## config.mk

```make
export PLATFORM = ihp-sg13g2
export DESIGN_NAME = queue_fifo
export DESIGN_NICKNAME = d
export VERILOG_FILES = /design/src/rtl/queue_fifo.sv
export SDC_FILE = /design/constraint.sdc
export NUM_CORES = 1
export LEC_CHECK = 0
export BUFFER_PORTS_ARGS = -buffer_cell sg13g2_buf_2
export CAP_MARGIN = 20
export CORE_AREA = 35 35 192 195
export DETAILED_ROUTE_END_ITERATION = 8
export DIE_AREA = 0 0 227 230
export GPL_TIMING_DRIVEN = 0
export SYNTH_ARGS = -nofsm -noshare
export SYNTH_HDL_FRONTEND = slang
export SYNTH_SLANG_ARGS = --single-unit
```

## constraint.sdc

```tcl
create_clock -name clk_i -period 3.9 [get_ports clk_i]
set_clock_uncertainty 0.15 [all_clocks]
set_input_delay 0.39 -clock clk_i [delete_from_list [all_inputs] [get_ports clk_i]]
set_output_delay 0.39 -clock clk_i [all_outputs]
set_load 0.01 [all_outputs]
```

## src/rtl/queue_fifo.sv

```systemverilog
// -----------------------------------------------------------------------------
// queue_fifo
//   Circular-buffer storage and control for the Queue design. Accepts push and
//   pop requests, holds up to DEPTH words and returns the head word through a
//   registered output on every accepted pop. Occupancy flags are decoded
//   combinationally from the registered count, so they carry no extra latency.
//
// Ports
//   clk_i        rising-edge clock for all state
//   rst_i        synchronous, active-high reset (wins over push/pop)
//   push_i       write request; data_i is captured when the push is accepted
//   pop_i        read request
//   data_i       word to enqueue
//   data_o       registered dequeued word, held until the next accepted pop
//   valid_o      one-cycle pulse: data_o was updated by an accepted pop
//   full_o       count == DEPTH
//   empty_o      count == 0
//   count_o      occupancy, 0..DEPTH
//   overflow_o   one-cycle pulse: a push was rejected
//   underflow_o  one-cycle pulse: a pop was rejected
// -----------------------------------------------------------------------------
module queue_fifo #(
  parameter int DATA_WIDTH = 8,
  parameter int DEPTH      = 8,   // power of two, minimum 2
  parameter int ADDR_WIDTH = 3    // log2(DEPTH)
) (
  input  logic                  clk_i,
  input  logic                  rst_i,
  input  logic                  push_i,
  input  logic                  pop_i,
  input  logic [DATA_WIDTH-1:0] data_i,
  output logic [DATA_WIDTH-1:0] data_o,
  output logic                  valid_o,
  output logic                  full_o,
  output logic                  empty_o,
  output logic [ADDR_WIDTH:0]   count_o,
  output logic                  overflow_o,
  output logic                  underflow_o
);

  localparam int CNT_W = ADDR_WIDTH + 1;
  localparam logic [CNT_W-1:0] DEPTH_CNT = CNT_W'(DEPTH);

  // Storage
  logic [DATA_WIDTH-1:0] mem [DEPTH];

  // Registered state and its next-state values
  logic [ADDR_WIDTH-1:0] wr_ptr_q, wr_ptr_d;
  logic [ADDR_WIDTH-1:0] rd_ptr_q, rd_ptr_d;
  logic [CNT_W-1:0]      count_q, count_d;
  logic [DATA_WIDTH-1:0] data_q, data_d;
  logic                  valid_q, valid_d;
  logic                  overflow_q, overflow_d;
  logic                  underflow_q, underflow_d;

  // Decodes of the pre-edge state
  logic full, empty;
  logic push_acc, pop_acc;
  logic mem_we;

  always_comb begin
    full  = (count_q == DEPTH_CNT);
    empty = (count_q == '0);

    // A pop frees a slot on the same edge, so a full queue still takes a push
    // when a pop is accepted alongside it. An empty queue never bypasses.
    pop_acc  = pop_i & ~empty;
    push_acc = push_i & (~full | pop_acc);

    // NOTE: every signal assigned here gets a default first, so no path leaves
    // a value unassigned and no latch is inferred.
    wr_ptr_d    = wr_ptr_q;
    rd_ptr_d    = rd_ptr_q;
    count_d     = count_q;
    data_d      = data_q;
    valid_d     = 1'b0;
    overflow_d  = 1'b0;
    underflow_d = 1'b0;
    mem_we      = 1'b0;

    if (rst_i) begin
      wr_ptr_d = '0;
      rd_ptr_d = '0;
      count_d  = '0;
      data_d   = '0;
    end else begin
      if (push_acc) begin
        mem_we   = 1'b1;
        wr_ptr_d = wr_ptr_q + ADDR_WIDTH'(1);  // natural rollover wraps mod DEPTH
      end

      if (pop_acc) begin
        // Combinational read of the pre-edge contents: on a full push+pop the
        // slot being overwritten still returns its old word here.
        data_d   = mem[rd_ptr_q];
        rd_ptr_d = rd_ptr_q + ADDR_WIDTH'(1);
        valid_d  = 1'b1;
      end

      unique case ({push_acc, pop_acc})
        2'b10:   count_d = count_q + CNT_W'(1);
        2'b01:   count_d = count_q - CNT_W'(1);
        default: count_d = count_q;
      endcase

      overflow_d  = push_i & ~push_acc;
      underflow_d = pop_i & ~pop_acc;
    end
  end

  // NOTE: sequential state uses non-blocking assignments so every flop samples
  // the pre-edge values, independent of statement order.
  always_ff @(posedge clk_i) begin
    wr_ptr_q    <= wr_ptr_d;
    rd_ptr_q    <= rd_ptr_d;
    count_q     <= count_d;
    data_q      <= data_d;
    valid_q     <= valid_d;
    overflow_q  <= overflow_d;
    underflow_q <= underflow_d;
  end

  // NOTE: the storage array has no reset; emptiness is tracked by the pointers
  // and count, so stale words are never observable and the array can map onto
  // plain RAM.
  always_ff @(posedge clk_i) begin
    if (mem_we) begin
      mem[wr_ptr_q] <= data_i;
    end
  end

  assign data_o      = data_q;
  assign valid_o     = valid_q;
  assign full_o      = full;
  assign empty_o     = empty;
  assign count_o     = count_q;
  assign overflow_o  = overflow_q;
  assign underflow_o = underflow_q;

endmodule

```

## ihp-sg13g2_excerpts/config.mk

```make
# Excerpt of ihp-sg13g2/config.mk
# A value set with ?= is a default, which the design's own settings replace.
export DONT_USE_CELLS += \
sg13g2_lgcp_1 \
sg13g2_sighold \
sg13g2_slgcp_1 \
sg13g2_dfrbp_2
export IO_PLACER_V ?= Metal2
export IO_PLACER_H ?= Metal3
export CORE_MARGIN ?= 17.5
export PLACE_DENSITY ?= 0.65
export MIN_ROUTING_LAYER    ?= Metal2
export MAX_ROUTING_LAYER    ?= Metal5
```

## ihp-sg13g2_excerpts/tech.lef

```lef
# Excerpt of ihp-sg13g2/lef/sg13g2_tech.lef
LAYER Metal1
  TYPE ROUTING ;
  DIRECTION HORIZONTAL ;
  PITCH 0.42 ;
  WIDTH 0.16 ;
END Metal1
LAYER Metal2
  TYPE ROUTING ;
  DIRECTION VERTICAL ;
  PITCH 0.48 ;
  WIDTH 0.20 ;
END Metal2
LAYER Metal3
  TYPE ROUTING ;
  DIRECTION HORIZONTAL ;
  PITCH 0.42 ;
  WIDTH 0.20 ;
END Metal3
LAYER Metal4
  TYPE ROUTING ;
  DIRECTION VERTICAL ;
  PITCH 0.48 ;
  WIDTH 0.20 ;
END Metal4
LAYER Metal5
  TYPE ROUTING ;
  DIRECTION HORIZONTAL ;
  PITCH 0.42 ;
  WIDTH 0.20 ;
END Metal5
# Excerpt of ihp-sg13g2/lef/sg13g2_stdcell.lef
SITE CoreSite
  CLASS CORE ;
  SIZE 0.48 BY 3.78 ;
END CoreSite
```

## ihp-sg13g2_excerpts/setRC.tcl

```tcl
# Excerpt of ihp-sg13g2/setRC.tcl
# kohm/um and pF/um, for estimates until the routed wires are extracted.
set_layer_rc -layer Metal2 -resistance 2.53519E-03 -capacitance 1.69121E-04
set_layer_rc -layer Metal3 -resistance 1.54329E-03 -capacitance 1.82832E-04
set_layer_rc -layer Metal4 -resistance 6.31424E-04 -capacitance 1.66454E-04
set_layer_rc -layer Metal5 -resistance 6.84051E-04 -capacitance 8.57431E-05
set_wire_rc -signal -resistance 2.07259E-03 -capacitance 1.73072E-04
set_wire_rc -clock -resistance 2.48603E-03 -capacitance 1.44812E-04
```

## ihp-sg13g2_excerpts/cells.lib

```liberty
/* Excerpt of the cell library that the flow read, with its values unchanged. Cells: for some kinds
   of gate, the type with the most total area after synthesis of run 1. Some cells of the worst
   setup path after synthesis of run 1 are included. Delay tables are given for some arcs of that
   path, cut to the rows and columns near its slews and loads. Where several tables fit an arc's
   edges, the slowest sets its delay; tables that set no delay on this path are left out. The other
   tables are samples, cut to their first index points. Everything else is left out. */
/* ihp-sg13g2/lib/sg13g2_stdcell_typ_1p20V_25C.lib */
library (sg13g2_stdcell_typ_1p20V_25C) {
  delay_model : table_lookup;
  capacitive_load_unit (1,pf);
  leakage_power_unit : "1pW";
  time_unit : "1ns";
  voltage_unit : "1V";
  input_threshold_pct_fall : 50;
  input_threshold_pct_rise : 50;
  nom_temperature : 25;
  nom_voltage : 1.2;
  output_threshold_pct_fall : 50;
  output_threshold_pct_rise : 50;
  slew_lower_threshold_pct_fall : 20;
  slew_lower_threshold_pct_rise : 20;
  slew_upper_threshold_pct_fall : 80;
  slew_upper_threshold_pct_rise : 80;
  operating_conditions (sg13g2_stdcell_typ_1p20V_25C) {
    process : 1;
    temperature : 25;
    voltage : 1.2;
  }
  lu_table_template (TIMING_DELAY_7x7ds1) {
    variable_1 : input_net_transition;
    variable_2 : total_output_net_capacitance;
  }
  power_lut_template (passive_POWER_7x1ds1) {
    variable_1 : input_transition_time;
  }
  cell (sg13g2_a21oi_1) {
    area : 9.072;
    cell_leakage_power : 114.477;
    pin (Y) {
      direction : "output";
      function : "!((A1*A2)+B1)";
    }
    pin (A1) {
      direction : "input";
      capacitance : 0.00301392;
    }
    pin (A2) {
      direction : "input";
      capacitance : 0.00304949;
    }
    pin (B1) {
      direction : "input";
      capacitance : 0.00287829;
    }
  }
  cell (sg13g2_buf_1) {
    area : 7.2576;
    pin (X) {
      direction : "output";
      function : "A";
      timing () {
        related_pin : "A";
        timing_sense : positive_unate;
        timing_type : combinational;
        cell_rise (TIMING_DELAY_7x7ds1) {
          index_1 ("0.0186, 0.0966");
          index_2 ("0.001, 0.0234, 0.039, 0.0648");
          values ( \
            "0.0497009, 0.115315, 0.158891, 0.230819", \
            "0.0829743, 0.149228, 0.192875, 0.26469" \
          );
        }
      }
    }
    pin (A) {
      direction : "input";
      capacitance : 0.00226339;
    }
  }
  cell (sg13g2_dfrbpq_1) {
    area : 48.9888;
    cell_leakage_power : 510.516;
    pin (Q) {
      direction : "output";
      function : "IQ";
    }
    pin (CLK) {
      direction : "input";
      capacitance : 0.00276968;
      internal_power () {
        rise_power (passive_POWER_7x1ds1) {
          index_1 ("0.0186, 0.0966, 0.174");
          values ( \
            "0.0110468, 0.0106605, 0.0106869" \
          );
        }
      }
    }
    pin (D) {
      direction : "input";
      capacitance : 0.00141962;
    }
    pin (RESET_B) {
      direction : "input";
      capacitance : 0.00508666;
    }
    ff (IQ,IQN) {
      clear : "RESET_B'";
      clocked_on : "CLK";
      next_state : "D";
    }
  }
  cell (sg13g2_inv_1) {
    area : 5.4432;
    pin (Y) {
      direction : "output";
      function : "!(A)";
      timing () {
        related_pin : "A";
        timing_sense : negative_unate;
        timing_type : combinational;
        cell_rise (TIMING_DELAY_7x7ds1) {
          index_1 ("0.0186, 0.0966");
          index_2 ("0.001, 0.0234");
          values ( \
            "0.0205647, 0.0848969", \
            "0.0398334, 0.127379" \
          );
        }
      }
    }
    pin (A) {
      direction : "input";
      capacitance : 0.00286745;
    }
  }
  cell (sg13g2_mux2_1) {
    area : 18.144;
    cell_leakage_power : 246.339;
    pin (X) {
      direction : "output";
      function : "(!S*A0)+(S*A1)";
      timing () {
        related_pin : "S";
        timing_sense : negative_unate;
        timing_type : combinational;
        when : "(A0 * !A1)";
        cell_fall (TIMING_DELAY_7x7ds1) {
          index_1 ("0.174, 0.3294, 0.6408");
          index_2 ("0.001, 0.0234");
          values ( \
            "0.193266, 0.259153", \
            "0.223782, 0.289763", \
            "0.268417, 0.334422" \
          );
        }
      }
    }
    pin (A0) {
      direction : "input";
      capacitance : 0.00278055;
    }
    pin (A1) {
      direction : "input";
      capacitance : 0.00288461;
    }
    pin (S) {
      direction : "input";
      capacitance : 0.00505031;
    }
  }
  cell (sg13g2_nand3_1) {
    area : 9.072;
    pin (Y) {
      direction : "output";
      function : "!(A*B*C)";
      timing () {
        related_pin : "C";
        timing_sense : negative_unate;
        timing_type : combinational;
        cell_fall (TIMING_DELAY_7x7ds1) {
          index_1 ("0.0966, 0.174, 0.3294");
          index_2 ("0.001, 0.0234");
          values ( \
            "0.0828929, 0.223763", \
            "0.099889, 0.250183", \
            "0.123249, 0.295429" \
          );
        }
      }
    }
    pin (A) {
      direction : "input";
      capacitance : 0.00287977;
    }
    pin (B) {
      direction : "input";
      capacitance : 0.00300949;
    }
    pin (C) {
      direction : "input";
      capacitance : 0.00297917;
    }
  }
  cell (sg13g2_nor2_2) {
    area : 10.8864;
    pin (Y) {
      direction : "output";
      function : "!(A+B)";
      timing () {
        related_pin : "A";
        timing_sense : negative_unate;
        timing_type : combinational;
        cell_rise (TIMING_DELAY_7x7ds1) {
          index_1 ("0.0966, 0.174");
          index_2 ("0.039, 0.0648");
          values ( \
            "0.183051, 0.258155", \
            "0.209575, 0.286174" \
          );
        }
      }
    }
    pin (A) {
      direction : "input";
      capacitance : 0.00580332;
    }
    pin (B) {
      direction : "input";
      capacitance : 0.00560432;
    }
  }
}
```

## Word-level counts from Yosys, hierarchy flattened

Memories as Yosys holds them, arrays and structs flattened. A register that Yosys moved wholly into a read port is not among the register bits.
Cells that the tools add are included.

| word-level totals | value |
|---|---|
| flip-flop bits (word level) | 13 |
| memory bits (writable) | 64 |
| input port bits | 12 |
| output and inout bits | 17 |
| memories | 1 |

| operators by class | value |
|---|---|
| add/sub/neg operators | 4 |
| equal/unequal tests | 3 |
| multiplexer cells | 6 |
| bitwise operators | 9 |
| reductions and logical operators | 2 |

Memory list:

| name | words | width | read ports | clocked after memory_dff | write ports | RTL line | source |
|---|---|---|---|---|---|---|---|
| mem | 8 | 8 | 1 | 1 | 1 | 45 | `logic [DATA_WIDTH-1:0] mem [DEPTH];` |

Operator list:

| operator | count |
|---|---|
| 4-bit case mux with 2 select lines | 1 |
| 3-bit by 1-bit adder with 3-bit output, second input constant | 2 |
| 1-bit two-way mux | 5 |
| 4-bit by 1-bit adder with 4-bit output, second input constant | 1 |
| 1-bit AND | 4 |
| 4-bit equality test, second input constant | 1 |
| 4-bit logical NOT | 1 |
| 1-bit NOT | 4 |
| 4-bit by 1-bit subtractor with 4-bit output, second input constant | 1 |
| 2-bit by 1-bit equality test with 1-bit output, second input constant | 1 |
| 2-bit equality test, second input constant | 1 |
| 2-bit nonzero test | 1 |
| 1-bit OR | 1 |

## Depth between registers and ports, before layout

Gate-level depths: netlist of run 1.

| depth | value |
|---|---|
| word-level depth | 9 |
| mapped depth | 8 |

## Worst setup path before layout of run 1

Ideal clock, no wire load.

| path | value |
|---|---|
| path type | input-to-reg |
| start point | input rst_i |
| end point | memory mem[6][0] |
| library setup time | 122 ps |
| arrival time | 1117 ps |
| path slack | 2512 ps |
| cell stages on the path | 5 |
| path buffers | 1 |
| path through | inv_1 buf_1 nand3_1 nor2_2 mux2_1 |

| on the way | value |
|---|---|
| longest elaborated chain between the ends | 3 |

RTL lines:

| item | RTL line | source |
|---|---|---|
| start: declaration | 28 | `input logic rst_i,` |
| 1-bit two-way mux | 81 | `if (rst_i) begin` |
| 1-bit two-way mux | 127 | `if (mem_we) begin` |
| 1-bit two-way mux (not written as such) | 128 | `mem[wr_ptr_q] <= data_i;` |
| end: declaration | 45 |  |

No other way between the ends.

## The excerpt's cells in the synthesized netlist of run 1

Instances and area:

| cell | count | area (µm²) |
|---|---|---|
| dfrbpq_1 | 85 | 4164.0 |
| mux2_1 | 65 | 1179.4 |
| a21oi_1 | 22 | 199.6 |
| buf_1 | 7 | 50.8 |
| nor2_2 | 4 | 43.5 |
| inv_1 | 7 | 38.1 |
| nand3_1 | 4 | 36.3 |
| types not in the excerpt (23) | 106 | 1516.8 |
| total | 300 | 7228.6 |

## Cell delays on the worst setup path before layout of run 1

Ideal clock, no wire load.

| launch | value |
|---|---|
| path type | input-to-reg |
| arrival at the input port | 0.3900 ns |

Arcs:

| cell | arc | edge in and out | input slew (ns) | load capacitance (pF) | arc delay (ns) |
|---|---|---|---|---|---|
| inv_1 | A->Y | fall->rise | 0.0000 | 0.0054 | 0.0275 |
| buf_1 | A->X | rise->rise | 0.0263 | 0.0326 | 0.1443 |
| nand3_1 | C->Y | rise->fall | 0.1408 | 0.0113 | 0.1599 |
| nor2_2 | A->Y | fall->rise | 0.1226 | 0.0408 | 0.1972 |
| mux2_1 | S->X | rise->fall | 0.1914 | 0.0014 | 0.1979 |

| end of the path | value |
|---|---|
| arrival time | 1.1168 ns |
| data required time | 3.6284 ns |
| path slack | 2.5116 ns |

==> results of run 1 <==
## logic make-up (layout without fill, tap and decap cells)
group | count (synthesis) | count (layout) | synth area share [%]
mux | 81 | 81 | 24.75
xor+xnor | 5 | 5 | 1.004
simple gates | 67 | 67 | 8.559
flops | 85 | 85 | 57.61
compound gates | 36 | 36 | 4.694
buf+inv | 25 | 94 | 3.288
other cells | 1 | 85 | 0.1004
## cells in the final DEF, fill, tap and decap left out
| cell type | Yosys | routed |
|---|---|---|
| dfrbpq_1 | 85 | 85 |
| nor2_1 | 10 | 10 |
| o21ai_1 | 11 | 11 |
| nand2b_1 | 5 | 5 |
| buf_4 | 1 | 1 |
| nand3_1 | 4 | 4 |
| mux4_1 | 16 | 16 |
| buf_16 | 0 | 16 |
| xnor2_1 | 2 | 2 |
| tiehi | 1 | 85 |
| or3_1 | 3 | 3 |
| or2_1 | 1 | 1 |
| nor2_2 | 4 | 4 |
| and3_1 | 2 | 2 |
| nor3_1 | 7 | 7 |
| a21oi_1 | 22 | 22 |
| or4_2 | 1 | 1 |
| and2_1 | 1 | 1 |
| a221oi_1 | 1 | 1 |
| mux2_1 | 65 | 65 |
| a21o_1 | 2 | 2 |
| inv_1 | 7 | 18 |
| xor2_1 | 3 | 3 |
| buf_1 | 7 | 20 |
| nand4_1 | 3 | 3 |
| nor4_1 | 2 | 2 |
| nor2b_1 | 13 | 13 |
| nand2_1 | 10 | 10 |
| buf_8 | 3 | 4 |
| or4_1 | 1 | 1 |
| buf_2 | 7 | 35 |
## layout make-up
cell class / instances / area (sq um)
Sequential cell: 85 / 4164
Clock inverter: 11 / 59.88
Buffer: 18 / 199.6
Fill cell: 1474 / 15330
Multi-Input combinational cell: 189 / 2820
Timing Repair Buffer: 41 / 348.4
Tie cell: 85 / 616.9
Clock buffer: 17 / 749.3
Inverter: 7 / 38.10
## per-layer routing
metal	global-route usage, %	vias up	share of wire (%)
Metal5	0	-	0
Metal4	0	2	2.6
Metal3	5.452	59	43
Metal2	9.205	1226	54
Metal1	-	1384	-
## per-stage QoR
stage / hold WS [ns] / utilization (%) / area (sq um) / total power, W / worst slack (ns)
floorplan: 0.1379 / - / 7838 / 0.001580 / 2.512
global placement: 0.1562 / 33.27 / 8092 / 0.001660 / 2.123
detailed placement: 0.1598 / 33.65 / 8187 / 0.001680 / 1.814
CTS: 0.1190 / 36.98 / 8996 / 0.002588 / 1.792
global route: 0.08540 / 36.98 / 8996 / 0.002657 / 1.717
finish: 0.1306 / 36.98 / 8996 / 0.002570 / 1.799
## power groups by stage
stage	clock [W]	combinational [W]	sequential (W)
4_1_cts	0.000915	0.000299	0.00137
3_3_place_gp	0	0.000279	0.00138
2_1_floorplan	0	0.000204	0.00138
3_5_place_dp	0	0.000296	0.00138
5_1_grt	0.000950	0.000326	0.00138
6_report	0.000901	0.000296	0.00137
## worst paths after layout
check | start | slack, ns | depth (start not counted) | endpoint
min reg2reg | wr_ptr_q[0]$_SDFFE_PP0P_ | 0.17 | 2 | wr_ptr_q[0]$_SDFFE_PP0P_
min | rst_i | 0.13 | 2 | overflow_o$_SDFF_PP0_
max reg2reg | rd_ptr_q[1]$_SDFFE_PP0P_ | 1.80 | 7 | data_o[2]$_SDFFE_PP0P_
max | rd_ptr_q[1]$_SDFFE_PP0P_ | 1.80 | 7 | data_o[2]$_SDFFE_PP0P_
## registers in the layout, summed over array words and instances (netlist names)
register and flops:
overflow_o 1, wr_ptr_q 3, data_o 8, valid_o 1
underflow_o 1, count_o 4, rd_ptr_q 3, mem 64
==> impl_results.md, run 1 <==
* Status: finished, violations left
* Failing checks: max-fanout violations
* HPWL after detailed placement at slightly above 10000 um
* Fmax at between 400 and 500 MHz
* Crit-path max FO at 8
* Number of max-cap violations at 0
* CTS root buffer: buf_8
* Final Hold Viols at 0
* Psw at ~0.00046 W
* Die X at 227 um
* Logic pwr share at a little under an eighth
* Worst path slowest cell: buf_1
* Clk pwr share at between 30% and 40%
* # H-tree levels at 4
* Worst path required time at between 3 and 4 ns
* Metal3 wire length at just under 6000 um
* Pint at roughly 0.0021 W
* Critical Path AT at between 2 and 2.5 ns
* PD cells at approximately 290 nW/um^2
* Port Buffers at 28
* Post-Route WL at roughly 14000 um
* Top-area cell type share of the netlist area at slightly below 60%
* Part of the cycle the worst path needs at between 50% and 60%
* WP buf/inv at 4
* First-pass GRT wire length at 20360 um
* CTS tree: built
* Cts repair resizes at 0
* Period minus WS final at between 2 and 2.5 ns
* # hold bufs at CTS at 0
* Inst Count DP at roughly 430
* Max-fanout violation count at 1
* Syn Std Cell Area at around 7200 sq um
* Final setup viols at 0
* Global router's overall resource usage at roughly 3.6%
* RSZ-0062 raised after global routing: false
* Core ar. at about 24000 sq um
* Die footprint at between 50000 and 60000 sq um
* Cell family with most CP delay: buffers and inverters
* Synth area leader: dfrbpq_1
* Crit end category: register
* CP cell instances: buf_2 -> buf_1 -> buf_2 -> buf_1 -> mux4_1 -> a21oi_1 -> a21oi_1
* # Post-CTS Setup Buffers at 0
* Worst slew margin at between 80% and 90%
* Sequential share of the synthesized area at roughly 58%
* Ys flop type: dfrbpq_1
* Initial Util at between 20 and 30%
* Share of layout cells above drive strength 1 at a little over an eighth
* I/O Pins at 29
* Routed vias/inst at just under 6
* Row count at about 40
* Clk pin slew, worst setup/hold paths at 0.03 ns
* Fin. max-slew vios at 0
* GRT overflow at 0
* Leak at 1018 nW
* Min-delay worst type: input pin to register
* Synth cell count leaders: dfrbpq_1, mux2_1, a21oi_1, mux4_1, nor2b_1
* Most common cell in the netlist: dfrbpq_1
* Total iterations of the first detailed-routing run at 4
* Die height at 230 um
* Number of standard cells in the layout, taps in and fillers out at between 400 and 500
* Antenna violations before repair at 0
* Setup total negative slack at 0 ns
* Flop pwr share at a little over half
* Synth Warn # at 1
* Syn_area_per_cell at 24.10 sq um
* Synthesized instance count at 300
* Nets at 456
* Metal2 wire length at between 7000 and 8000 um
* Vias in the first global route at roughly 2700
* Via count at between 2000 and 3000
* Largest net degree at the start of global routing at 17
* Sw Share at 17.73%
* Total CTS buffers at 17
* Synthesized flop and latch total at 85
* Area Overhead vs Synth at 24.45%
* Clk sinks at 85
* Post-route ant nets at 0
* Worst-Skew Late Latency at about 0.30 ns
* RD Place Congestion at 0.4843
* Diodes inserted at 0
* CTS max path bufs at 2
* Number of DRC markers in iteration 0 at 108
* Yosys cell types at 30
* Crit start category: register
* Routed length per instance at between 30 and 40 um
* Drt drc at 0
* WL Metal4 at 359 um
* Peak supply drop at about 2400 uV
* Max incr delay on CP at roughly 0.36 ns
* Tap Count at 0
* Crit path kind: register to register
* Top post-synthesis cells by area: dfrbpq_1, mux2_1, mux4_1
* Tightest Pin Transition at 0.4630 ns
No activity file was read; power rests on OpenSTA's default activity.
==> inputs of run 2 (changes only) <==
clock period = 2.15 ns   (was 3.9 ns; I/O delays follow)
==> run 2 against run 1 <==
  * The flow still finishes with violations (max-fanout violations)
  * Non-clock buffer count increased by 5
  * Clock-buffer cell count unchanged
  * Via count decreased by 0.79%
  * Worst hold slack got worse by 0.10 ns
  * First-iteration DRC count decreased by 0.93%
  * Critical endpoint unchanged
==> impl_results.md, run 2 (synthesis gave the netlist of run 1 again) <==
* Status: finished, violations left
* Failing checks: max-fanout violations
* Final setup viols at 0
* Leak at a little over 1000 nW
* Metal3 wire length at ~5900 um
* Metal2 wire length at between 7000 and 8000 um
* CTS tree: built
* Tightest Pin Transition at around 0.47 ns
* Placed Area at about 8000 sq um
* Clk pin slew, worst setup/hold paths at about 0.030 ns
* Worst path slowest cell: buf_1
* Global router's overall resource usage at 3.564%
* Die height at ~230 um
* Grt Metal4 use at 0%
* Clk sinks at between 80 and 90
* PD cells at approximately 500 nW/um^2
* # H-tree levels at 4
* Row count at just over 40
* Post-route ant nets at 0
* Tap Count at 0
* Fill cells at between 1000 and 1500
* Routed vias/inst at 5.786
* RSZ-0062 raised after global routing: false
* Drt drc at 0
* Initial Util at approximately 30%
* Core ar. at around 24000 sq um
* Area Overhead vs Synth at 25.60%
* CP cell instances: buf_2 -> buf_1 -> buf_2 -> buf_2 -> mux4_1 -> a21oi_1 -> a21oi_1
* Most used cell, CP: buf_2
* Worst-Skew Late Latency at 0.30 ns
* Crit-path max FO at 8
* WP buf/inv at 4
* Critical Path AT at 1.93 ns
* Cell family with most CP delay: buffers and inverters
* Port Buffers at 28
* Via count at about 2700
* GRT Max-Usage Layer: Metal2
* Peak supply drop at 4390 uV
* Fmax at between 500 and 600 MHz
* CTS max path bufs at 2
* Post-Route WL at 13640 um
* Inst Count DP at around 430
* Worst path required time at 2.17 ns
* CTS root buffer: buf_8
* Number of max-cap violations at 0
* GRT overflow at 0
* Setup total negative slack at 0 ns
* WL Metal4 at 304 um
* Part of the cycle the worst path needs at between 80% and 90%
* I/O Pins at 29
* Fin. max-slew vios at 0
* Min Hold Slack at 0.02793 ns
* Total iterations of the first detailed-routing run at 4
* Antenna violations before repair at 0
* Most frequent cells in the layout: dfrbpq_1, tiehi, mux2_1, buf_2, a21oi_1
* Metal3 Use GR at approximately 5.5%
* Die X at between 200 and 250 um
* Nets at between 400 and 500
* Max incr delay on CP at 0.36 ns
* R2r setup slk at approximately 0.23 ns
* Min-delay worst type: input pin to register
* Final Cell Area at a little over 9000 sq um
* Number of standard cells in the layout, taps in and fillers out at roughly 460
* Total CTS buffers at 17
* Number of DRC markers in iteration 0 at 107
* Vias in the first global route at approximately 2700
* Worst slew margin at between 80% and 90%
* Max-fanout violation count at 1
* Most flops, register: mem
* RD Place Congestion at a little under 0.5
* Crit path kind: register to register
* Tot Pwr at 0.004668 W
* First-pass GRT wire length at 20380 um
* Crit end category: register
* HPWL after detailed placement at between 10000 and 15000 um
* Die footprint at between 50000 and 60000 sq um
* Routed length per instance at roughly 30 um
* Crit start category: register
* Period minus WS final at between 1.5 and 2 ns
* Final Hold Viols at 0
* Max reg flops at 64
* Diodes inserted at 0
* Metal2 usage at 9.214%
* Share of layout cells above drive strength 1 at between 10 and 15%
* Largest net degree at the start of global routing at 17
-- run 2: metrics by stage --
stage          util, %  setup slack, ns
2_1_floorplan        -           0.7855
3_3_place_gp     33.27           0.5482
3_5_place_dp     33.65          0.06413
4_1_cts          37.05          0.04216
5_1_grt          37.32           0.1445
6_report         37.32           0.2327
-- run 2: layout make-up --
| class | instances | area (sq um) | area share (%) |
|---|---|---|---|
| Sequential cell | 85 | 4164 | 45.86 |
| Multi-Input combinational cell | 189 | 2820 | 31.06 |
| Clock buffer | 17 | 749.3 | 8.253 |
| Tie cell | 85 | 616.9 | 6.795 |
| Timing Repair Buffer | 46 | 431.8 | 4.756 |
| Buffer | 18 | 199.6 | 2.198 |
| Clock inverter | 11 | 59.88 | 0.6595 |
| Inverter | 7 | 38.10 | 0.4197 |
-- run 2: power by group --
part	internal [W]	switching [W]	total, W
combinational	0.000292	0.000252	0.000543
clock	0.00113	0.000506	0.00163
sequential	0.00242	0.0000711	0.00249
-- run 2: worst paths after layout --
path                                 start  cells after the start                        to
setup reg to reg  rd_ptr_q[1]$_SDFFE_PP0P_                      7    data_o[2]$_SDFFE_PP0P_
setup / recovery  rd_ptr_q[1]$_SDFFE_PP0P_                      7    data_o[2]$_SDFFE_PP0P_
hold / removal                   data_i[3]                      2       mem[4][3]$_DFFE_PP_
hold reg to reg   wr_ptr_q[0]$_SDFFE_PP0P_                      2  wr_ptr_q[0]$_SDFFE_PP0P_
-- run 2: repair_timing --
action	CTS	global route
endpoints found under the hold margin	1	16
hold buffers	1	4
setup endpoints to repair	0	3
setup buffers	0	0
gates resized for setup	0	1
-- run 2: routing by layer --
metal	share of wire, %	vias up
Metal4	2.2	0
Metal2	55	1208
Metal3	43	51
Metal5	0	-
Metal1	-	1391
